File: config.mk
export PLATFORM = ihp-sg13g2
export DESIGN_NAME = ap_sat_accum
export DESIGN_NICKNAME = d
export VERILOG_FILES = /design/src/rtl/ap_sat_accum.sv
export SDC_FILE = /design/constraint.sdc
export NUM_CORES = 1
export LEC_CHECK = 0
export BUFFER_PORTS_ARGS = -buffer_cell sg13g2_buf_2
export CAP_MARGIN = 20
export CELL_PAD_IN_SITES_DETAIL_PLACEMENT = 1
export CELL_PAD_IN_SITES_GLOBAL_PLACEMENT = 1
export CORE_MARGIN = 20
export CORE_UTILIZATION = 35
export CTS_CLUSTER_SIZE = 7
export DETAILED_ROUTE_END_ITERATION = 12
export PLACE_DENSITY_LB_ADDON = 0.1
export SETUP_SLACK_MARGIN = 0.02
export SKIP_CTS_REPAIR_TIMING = 1
export SYNTH_ARGS = -nofsm -noshare
export SYNTH_HDL_FRONTEND = slang
export SYNTH_SLANG_ARGS = --single-unit
File: constraint.sdc
create_clock -name clk -period 6.2 [get_ports clk]
set_clock_uncertainty 0.2 [all_clocks]
set_input_delay 0.62 -clock clk [delete_from_list [all_inputs] [get_ports clk]]
set_output_delay 0.62 -clock clk [all_outputs]
set_load 0.05 [all_outputs]
File: src/rtl/ap_sat_accum.sv
// Saturating signed frame accumulator: sums +/- beats per frame and hands off a clamped result.
// Optional per-frame clamp counter output sat_cnt is enabled with `define AP_SAT_ACCUM_SATCNT_EN.
module ap_sat_accum #(
  parameter int WIDTH = 16
) (
  input  logic                    clk,
  input  logic                    rst_n,
  input  logic                    clr,
  input  logic                    in_valid,
  output logic                    in_ready,
  input  logic signed [WIDTH-1:0] in_data,
  input  logic                    in_sub,
  input  logic                    in_last,
  output logic                    out_valid,
  input  logic                    out_ready,
  output logic signed [WIDTH-1:0] out_data,
`ifdef AP_SAT_ACCUM_SATCNT_EN
  output logic [7:0]              sat_cnt,
`endif
  output logic                    out_sat
);

  localparam logic signed [WIDTH-1:0] SAT_MAX = {1'b0, {(WIDTH-1){1'b1}}};
  localparam logic signed [WIDTH-1:0] SAT_MIN = {1'b1, {(WIDTH-1){1'b0}}};

  typedef enum logic {ACC = 1'b0, DONE = 1'b1} state_e;

  state_e                  state_q, state_d;
  logic signed [WIDTH-1:0] acc_q, acc_d;
  logic                    sat_q, sat_d;
  logic                    accept;
  logic signed [WIDTH:0]   sum;
  logic                    ovf;
  logic signed [WIDTH-1:0] step_val;

  // One extra bit holds any single add/sub exactly; disagreement of the top two bits means clamp.
  always_comb begin
    sum      = in_sub ? ({acc_q[WIDTH-1], acc_q} - {in_data[WIDTH-1], in_data})
                      : ({acc_q[WIDTH-1], acc_q} + {in_data[WIDTH-1], in_data});
    ovf      = sum[WIDTH] ^ sum[WIDTH-1];
    step_val = ovf ? (sum[WIDTH] ? SAT_MIN : SAT_MAX) : sum[WIDTH-1:0];
  end

  assign accept = in_valid && in_ready;

  always_ff @(posedge clk or negedge rst_n) begin
    if (!rst_n) begin
      state_q <= ACC;
      acc_q   <= '0;
      sat_q   <= 1'b0;
    end else begin
      state_q <= state_d;
      acc_q   <= acc_d;
      sat_q   <= sat_d;
    end
  end

  always_comb begin
    state_d = state_q;
    acc_d   = acc_q;
    sat_d   = sat_q;
    if (clr) begin
      state_d = ACC;
      acc_d   = '0;
      sat_d   = 1'b0;
    end else begin
      case (state_q)
        ACC: if (accept) begin
          acc_d = step_val;
          sat_d = sat_q | ovf;
          if (in_last) state_d = DONE;
        end
        DONE: if (out_ready) begin
          state_d = ACC;
          acc_d   = '0;
          sat_d   = 1'b0;
        end
        default: state_d = ACC;
      endcase
    end
  end

  always_comb begin
    in_ready  = (state_q == ACC) && !clr;
    out_valid = (state_q == DONE);
    out_data  = acc_q;
    out_sat   = sat_q;
  end

`ifdef AP_SAT_ACCUM_SATCNT_EN
  logic [7:0] cnt_q, cnt_d;

  // Cleared on exactly the same events as the sticky bit.
  always_comb begin
    cnt_d = cnt_q;
    if (clr || (state_q == DONE && out_ready)) cnt_d = '0;
    else if (accept && ovf && cnt_q != 8'hFF) cnt_d = cnt_q + 8'd1;
  end

  always_ff @(posedge clk or negedge rst_n) begin
    if (!rst_n) cnt_q <= '0;
    else        cnt_q <= cnt_d;
  end

  assign sat_cnt = cnt_q;
`endif

endmodule
==> impl_metrics.tcl, run 1 <==
set metrics [dict create \
    wl_metal4_um 44 \
    syn-cell-area_um2 4940 \
    power.net_switching_uw 346 \
    floorplan.tapcells 0 \
    yosys.area.top_type "dfrbpq_1" \
    grt_first_pass_wirelength_mm 20.2 \
    fp.coreArea_um2 13400 \
    count_of_state_elements_after_synthesis 18 \
    fin_setup_tns_ns 0 \
    hold_path_class "reg2reg" \
    drc_errors 0 \
    drv_fanout 0 \
    via_count_of_the_first_global_routing_pass 3277 \
    clk_pin_slew_ns 0.04 \
    diodes 0 \
    synth_sequential_area_ratio_pct 17.8 \
    crit_type "in2reg" \
    syn_nets 455 \
    seq_power_share_pct 34.3 \
    final.period_utilization_pct 59.6 \
    drtPass1Iterations 4 \
    nets 500 \
    yosys-top-cells-area "dfrbpq_1, o21ai_1, nor2_1" \
    worstSetupStartpointType "input port" \
    post-dp-hpwl_mm 10.1 \
    cts_buffer_depth 2 \
    synth.top_cell.area_share_pct 17.8 \
    antenna_found_initial 0 \
    wire_per_inst_um 25.9 \
    tritoncts "built" \
    switching_share_pct 46.3 \
    tightest_slew_ns 0.449 \
    htree_levels 2 \
    detail_route.wirelength.metal2_mm 6.77 \
    share_of_post_route_cells_with_drive_strength_above_1_pct 12.4 \
    vdd.ir_drop.worst_v 0.00184 \
    p_int_uw 401 \
    cp-end-kind "flip-flop" \
    grt-ovfl-total 0 \
    initial_core_util_pct 36.8 \
    die_w_um 159 \
    outcome "finished, final reports clean" \
    r2r_start "out_data[5]" \
    numPortBuffers 41 \
    post-route-util_pct 39.2 \
    cts.root.buffer_cell "buf_4" \
    grt_util_all_layers_pct 6.60 \
    tritoncts_sinks 18 \
    worst_case_register_to_register_setup_slack_ns 3.16 \
    timing_max_transition_violations_final 0 \
    io-pin-count 42 \
    cts_inserted_buffers 5 \
    regToRegEndpoint "out_data[4]" \
    nFillCells 1087 \
    clock_latency_ns 0.19 \
    powerDensity_nw_per_um2 142 \
    achievable-frequency_mhz 271 \
    synthDistinctLibCells 35 \
    worst-endpoint-required_ns 6.06 \
    slew_headroom_pct 82.1 \
    final_cell_mix "nor2_1, o21ai_1, buf_2, nand2_1, buf_1" \
    startpoint "in_data[1]" \
    die-area_um2 25200 \
    cellLeakagePower_uw 0.475 \
    route.final.wire_length_mm 12.4 \
    final-hold-violation-count 0 \
    avg_inst_size_synth_um2 11.4 \
    period_minus_slack_ns 3.70 \
    synthesis.yosys.warnings 1 \
    relative_contribution_of_combinational_cells_to_total_power_pct 57.6 \
    synthesis.instances 432 \
    power.clock.fraction_pct 8.1 \
    rows 30 \
    setup_viol 0 \
    area_growth_syn_to_layout_pct 6.57 \
    worst-path-max-fanout 8 \
    endpoint_of_the_worst_setup_timing_path "out_data[4]" \
    route.metal3.wl_mm 5.54 \
    r2r_cells 15 \
    rsz0062_at_grt "false" \
    routed_via_density 6.48 \
    routed_via_count 3092 \
    drv_cap 0 \
    drt-initial-drc-count 140 \
    grt_start_max_net_pins 9 \
    arrival_ns 3.56 \
    finalWeightedCongestion 0.513 \
    chipHeight_um 159 \
    final_antenna_net_count 0 \
]
-- synth_stat cells --
cell type and count:
a21o_1 5, a21oi_1 25, a21oi_2 5, a221oi_1 20, a22oi_1 9, and2_1 18, and3_1 4, and4_1 1
buf_1 19, buf_2 9, buf_4 6, buf_8 3, dfrbpq_1 18, inv_1 13, inv_2 1, mux2_1 2
nand2_1 40, nand2_2 2, nand2b_1 18, nand3_1 29, nand3b_1 4, nand4_1 10, nor2_1 41, nor2_2 2
nor2b_1 16, nor3_1 23, nor3_2 1, nor4_1 2, nor4_2 2, o21ai_1 41, or2_1 10, or3_1 3
or4_1 4, xnor2_1 20, xor2_1 6
-- metal layers --
layer	vias up	track usage, %	part of all wire (%)
Metal1	1616	-	-
Metal2	1461	16.7	55
Metal3	15	10.4	45
Metal4	0	0	0.36
Metal5	-	0	0
-- critical path, cell delays in order --
cell and delay [ns]:
buf_2 0.06, buf_1 0.13, or4_1 0.33, buf_1 0.15, nor2_2 0.13, buf_1 0.17, xnor2_1 0.12, nand3_1 0.09
a221oi_1 0.30, a21o_1 0.21, a21oi_1 0.08, a221oi_1 0.33, inv_2 0.13, a21oi_2 0.09, buf_1 0.20, buf_1 0.21
a21oi_1 0.10, o21ai_1 0.09
-- area by class of cell --
cell class / count / area (um2) / area share, %
inverter: 14 / 78.0 / 1.48
clock buffer: 5 / 72.6 / 1.38
timing repair buffer: 75 / 619 / 11.7
sequential: 18 / 882 / 16.7
multi-input combinational: 363 / 3610 / 68.4
clock inverter: 2 / 10.9 / 0.207
-- per-stage QoR --
step	std cells	hold slack, ns	power (uW)	setup slack [ns]	area [um2]
final	477	0.0953	748	2.50	5270
after global routing	477	0.112	807	2.16	5270
after CTS	477	0.0962	754	2.50	5270
after detailed placement	470	0.0844	692	2.32	5180
after global placement	470	0.0886	685	2.37	5180
after floorplan	432	0.208	579	3.35	4940
-- how the worst min path moves through the flow --
stage             from  endpoint  cells past startpoint
6_report       out_sat   out_sat                      2
5_1_grt        out_sat   out_sat                      2
4_1_cts        out_sat   out_sat                      2
3_5_place_dp   out_sat   out_sat                      2
3_3_place_gp   out_sat   out_sat                      2
2_1_floorplan  out_sat   out_sat                      2
-- power groups by stage --
stage / logic [uW] / registers (uW) / clock network, uW
2_1_floorplan: 277 / 302 / 0
3_3_place_gp: 426 / 258 / 0
3_5_place_dp: 432 / 260 / 0
4_1_cts: 436 / 258 / 60.7
5_1_grt: 478 / 264 / 65.8
6_report: 431 / 256 / 60.5
-- logic make-up (layout without fill, tap and decap cells) --
| family | Yosys count | after routing | share of synthesized area, % |
|---|---|---|---|
| buf+inv | 51 | 96 | 9.22 |
| mux | 2 | 2 | 0.734 |
| xor+xnor | 26 | 26 | 7.64 |
| compound gates | 105 | 105 | 22.7 |
| simple gates | 230 | 230 | 41.9 |
| flops | 18 | 18 | 17.8 |
-- state kept, by name (all words and copies together) (netlist names) --
name / count
out_data: 16
out_sat: 1
out_valid: 1
(Power assumes the default switching activity.)
==> inputs of run 2 (changes only) <==
==> constraint.sdc (replaced) <==
create_clock -name clk -period 3.3 [get_ports clk]
set_clock_uncertainty 0.2 [all_clocks]
set_input_delay 0.33 -clock clk [delete_from_list [all_inputs] [get_ports clk]]
set_output_delay 0.33 -clock clk [all_outputs]
set_load 0.05 [all_outputs]
==> run 2 against run 1 <==
Utilization increased by 0.35 points. Count of clock-buffer cells in the layout did not move. Combinational power rose by 89%. Routed wire length increased by 2.8%. Clock power rose by 87%. First-iteration DRC count grew 19%. Register-to-register slack got worse by 2.5 ns. Cell count up 1.3%. Sequential power up 88%. Highest routed layer is now Metal5.
==> impl_metrics.tcl, run 2 (synthesis gave the netlist of run 1 again) <==
set metrics [dict create \
    switching_share_pct 46.4 \
    final.period_utilization_pct 88.9 \
    cts.root.buffer_cell "buf_4" \
    crit_type "in2reg" \
    worst-endpoint-required_ns 3.17 \
    routed_via_count 3125 \
    drt-initial-drc-count 166 \
    detail_route.wirelength.metal2_mm 6.78 \
    worstSetupStartpointType "input port" \
    numPortBuffers 41 \
    largest_register_ff_count 16 \
    max_stage_delay_ns 0.39 \
    nets 506 \
    die_w_um 159 \
    post-dp-hpwl_mm 10.4 \
    tritoncts_sinks 18 \
    fin_setup_tns_ns 0 \
    grt_first_pass_wirelength_mm 20.9 \
    power.clock.fraction_pct 8.0 \
    initial_core_util_pct 36.8 \
    finalWeightedCongestion 0.510 \
    worst_path_most_repeated_cell "o21ai_1" \
    final_cell_mix "buf_2, nor2_1, o21ai_1, nand2_1, buf_1" \
    timing_max_transition_violations_final 0 \
    diodes 0 \
    drv_cap 0 \
    io-pin-count 42 \
    cellLeakagePower_uw 0.474 \
    achievable-frequency_mhz 341 \
    cts_inserted_buffers 5 \
    route.final.wire_length_mm 12.7 \
    vdd.ir_drop.worst_v 0.00293 \
    drc_errors 0 \
    final-hold-violation-count 0 \
    layout_commonest_cell "buf_2" \
    tritoncts "built" \
    share_of_post_route_cells_with_drive_strength_above_1_pct 12.6 \
    drtPass1Iterations 4 \
    rsz0062_at_grt "false" \
    period_minus_slack_ns 2.93 \
    final-instance-count-excl-fill 483 \
    clock_latency_ns 0.19 \
    p_int_uw 756 \
    grt-ovfl-total 0 \
    via_count_of_the_first_global_routing_pass 3312 \
    floorplan.tapcells 0 \
    route.metal3.wl_mm 5.69 \
    chipHeight_um 159 \
    clk_pin_slew_ns 0.05 \
    outcome "finished, final reports clean" \
    grt_util_all_layers_pct 6.85 \
    slew_headroom_pct 81.7 \
    wl_metal4_um 204 \
    dp.cells 476 \
    tightest_slew_ns 0.460 \
    cts_buffer_depth 2 \
    arrival_ns 2.80 \
    crit_path_cell_trace "buf_2 -> nor4_2 -> buf_1 -> nand4_1 -> a221oi_1 -> nor2_1 -> nor3_2 -> o21ai_1 -> o21ai_1 -> nand2_1 -> xnor2_1 -> a21oi_2 -> buf_1 -> a21oi_1 -> o21ai_1" \
    worst_path_max_delay_cell "a221oi_1" \
    setup_viol 0 \
    worst-path-max-fanout 6 \
    powerDensity_nw_per_um2 265 \
    hold_path_class "in2reg" \
    htree_levels 2 \
    rows 30 \
    timing.hold.ws_ns 0.0635 \
    antenna_found_initial 0 \
    cp-end-kind "flip-flop" \
    die-area_um2 25200 \
    drv_fanout 0 \
    power.net_switching_uw 654 \
    final_antenna_net_count 0 \
    seq_power_share_pct 34.2 \
    fp.coreArea_um2 13400 \
    relative_contribution_of_combinational_cells_to_total_power_pct 57.8 \
    grt_start_max_net_pins 9 \
    wire_per_inst_um 26.3 \
    area_growth_syn_to_layout_pct 7.53 \
    routed_via_density 6.47 \
]
## run 2: cell count changes in the layout (fill, tap and decap cells not counted), sizes merged
cell | previous run | this run
buf | 80 | 86
## run 2: critical path: cells and delay by family
kind	cells	cell delay, ns
AO/OA/AOI/OAI	6	1.01
XOR/XNOR	1	0.19
buffers and inverters	3	0.45
AND/OR/NAND/NOR	5	0.81
## run 2: metal layers
metal / track usage, % / share of wire, % / vias to the layer above
Metal1: - / - / 1623
Metal2: 17.1 / 53 / 1459
Metal3: 11.0 / 45 / 40
Metal4: 0 / 1.6 / 3
Metal5: 0 / 0.22 / -
## run 2: through the flow
stage          total power [uW]  util, %  setup WS, ns  cell area, um2
2_1_floorplan              1090        -         0.735            4940
3_3_place_gp               1290     38.9         0.216            5230
3_5_place_dp               1310     38.9         0.178            5230
4_1_cts                    1420     39.5         0.368            5310
5_1_grt                    1530     39.5        0.0855            5310
6_report                   1410     39.5         0.366            5310
## run 2: area by class of cell
class | instances | area (um2)
timing repair buffer | 81 | 666
sequential | 18 | 882
inverter | 14 | 78.0
clock buffer | 5 | 72.6
fill | 1075 | 8130
clock inverter | 2 | 10.9
multi-input combinational | 363 | 3610
## run 2: final timing paths
| kind | cells after the start | slack, ns | endpoint | start |
|---|---|---|---|---|
| setup / recovery | 15 | 0.37 | out_data[4] | in_data[1] |
| hold / removal | 2 | 0.06 | out_valid | clr |
| setup reg to reg | 13 | 0.66 | out_data[4] | out_data[5] |
| hold reg to reg | 2 | 0.08 | out_sat | out_sat |
| max in group asynchronous | 2 | 2.42 | out_data[7] | rst_n |
| min in group asynchronous | 1 | 0.16 | out_valid | rst_n |
## run 2: power by group through the flow
stage / sequential, uW / combinational, uW / clock (uW)
2_1_floorplan: 568 / 520 / 0
3_3_place_gp: 488 / 806 / 0
3_5_place_dp: 490 / 816 / 0
4_1_cts: 486 / 823 / 115
5_1_grt: 497 / 906 / 125
6_report: 482 / 816 / 113
==> inputs of run 3 (changes only) <==
==> constraint.sdc (replaced) <==
create_clock -name clk -period 3.7 [get_ports clk]
set_clock_uncertainty 0.2 [all_clocks]
set_input_delay 0.37 -clock clk [delete_from_list [all_inputs] [get_ports clk]]
set_output_delay 0.37 -clock clk [all_outputs]
set_load 0.05 [all_outputs]
==> run 3 against run 2 <==
Setup slack better by 0.26 ns. Global-route usage down 0.24 points. Count of clock-buffer cells in the layout unchanged. Via count down 1.9%. Critical endpoint is now out_data[3]. Register-to-register slack better by 0.26 ns. Utilization down 0.30 points. Routed wire length down 3.6%. Die area unchanged. Flip-flop and latch count unchanged. First-iteration DRC count down 12%. Largest cell class unchanged. Highest routed layer is now Metal4.
==> impl_metrics.tcl, run 3 (synthesis gave the netlist of run 1 again) <==
set metrics [dict create \
    diodes 0 \
    route.metal3.wl_mm 5.66 \
    nets 501 \
    grt-ovfl-total 0 \
    worst-path-max-fanout 8 \
    tightest_slew_ns 0.433 \
    final-hold-violation-count 0 \
    nFillCells 1063 \
    io-pin-count 42 \
    wire_per_inst_um 25.6 \
    htree_levels 2 \
    powerDensity_nw_per_um2 238 \
    post-route-util_pct 39.2 \
    area_growth_syn_to_layout_pct 6.72 \
    post-dp-hpwl_mm 10.2 \
    drtPass1Iterations 4 \
    placement.setup.worst_slack_ns 0.424 \
    fp.coreArea_um2 13400 \
    timing.hold.ws_ns 0.0882 \
    floorplan.tapcells 0 \
    final_cell_mix "nor2_1, o21ai_1, buf_2, nand2_1, buf_1" \
    largest_register_ff_count 16 \
    final_antenna_net_count 0 \
    period_minus_slack_ns 3.08 \
    die-area_um2 25200 \
    timing_max_transition_violations_final 0 \
    final.period_utilization_pct 83.2 \
    outcome "finished, final reports clean" \
    antenna_found_initial 0 \
    slew_headroom_pct 82.7 \
    grt_first_pass_wirelength_mm 19.9 \
    detail_route.wirelength.metal2_mm 6.34 \
    crit_type "in2reg" \
    cts.root.buffer_cell "buf_4" \
    arrival_ns 2.95 \
    multiInputGateArea_um2 3610 \
    routed_via_count 3066 \
    grt_util_all_layers_pct 6.60 \
    clock_latency_ns 0.19 \
    initial_core_util_pct 36.8 \
    tritoncts_sinks 18 \
    fin_setup_tns_ns 0 \
    cp-end-kind "flip-flop" \
    cts_inserted_buffers 5 \
    drc_errors 0 \
    hold_path_class "reg2reg" \
    rsz0062_at_grt "false" \
    post-route-worst-setup-slack_ns 0.623 \
    chipHeight_um 159 \
    wl_metal4_um 240 \
    finalWeightedCongestion 0.511 \
    vdd.ir_drop.worst_v 0.00429 \
    routed_via_density 6.41 \
    tritoncts "built" \
    grt_start_max_net_pins 9 \
    die_w_um 159 \
    drt-initial-drc-count 146 \
    worst-endpoint-required_ns 3.57 \
    cts_buffer_depth 2 \
    cellLeakagePower_uw 0.480 \
    worstSetupStartpointType "input port" \
    clk_pin_slew_ns 0.04 \
    final-seq-area_um2 882 \
    setup_viol 0 \
    drv_fanout 0 \
    via_count_of_the_first_global_routing_pass 3234 \
    achievable-frequency_mhz 325 \
    drv_cap 0 \
    numPortBuffers 41 \
    rows 30 \
    route.final.wire_length_mm 12.2 \
    share_of_post_route_cells_with_drive_strength_above_1_pct 12.3 \
]
run 3: cell count changes in the layout (fill, tap and decap cells not counted), sizes merged:
cell	change
buf	-5
run 3: routing by layer:
layer / share of wire, % / global-route usage (%)
Metal2: 52 / 16.0
Metal3: 46 / 10.9
Metal5: 0 / 0
Metal4: 2.0 / 0
run 3: power by group:
group	switching (uW)	internal (uW)
Clock	48.9	51.3
Sequential	70.7	361
Combinational	461	260
Total	580	672
run 3: worst paths after layout:
check / startpoint / endpoint / slack [ns] / cells past startpoint
worst max-delay path: in_data[2] / out_data[3] / 0.62 / 14
worst min-delay path: out_sat / out_sat / 0.09 / 2
worst max register to register: out_data[5] / out_data[4] / 0.92 / 14
worst min register to register: out_sat / out_sat / 0.09 / 2
max in group asynchronous: rst_n / out_data[7] / 2.79 / 2
min in group asynchronous: rst_n / out_valid / 0.19 / 1
run 3: area by class of cell:
type / instances / share of cell area (%)
Multi-Input combinational cell: 363 / 68.4
Sequential cell: 18 / 16.7
Timing Repair Buffer: 76 / 11.9
Inverter: 14 / 1.48
Clock buffer: 5 / 1.38
Clock inverter: 2 / 0.206
run 3: metrics by stage:
step	instances	total power (uW)	instance area, um2
3_3_place_gp	471	1160	5190
6_report	478	1250	5270
3_5_place_dp	471	1160	5190
2_1_floorplan	432	970	4940
5_1_grt	478	1350	5270
4_1_cts	478	1260	5270
run 3: critical path, stage by stage:
cell	delay, ns
buf_2	0.08
nor4_2	0.33
nand4_1	0.38
a221oi_1	0.40
nand3_1	0.21
nand2_2	0.10
nor2_1	0.07
a221oi_1	0.16
a221oi_1	0.16
o21ai_1	0.21
buf_1	0.22
nor2_1	0.08
o21ai_1	0.09
nand3_1	0.09
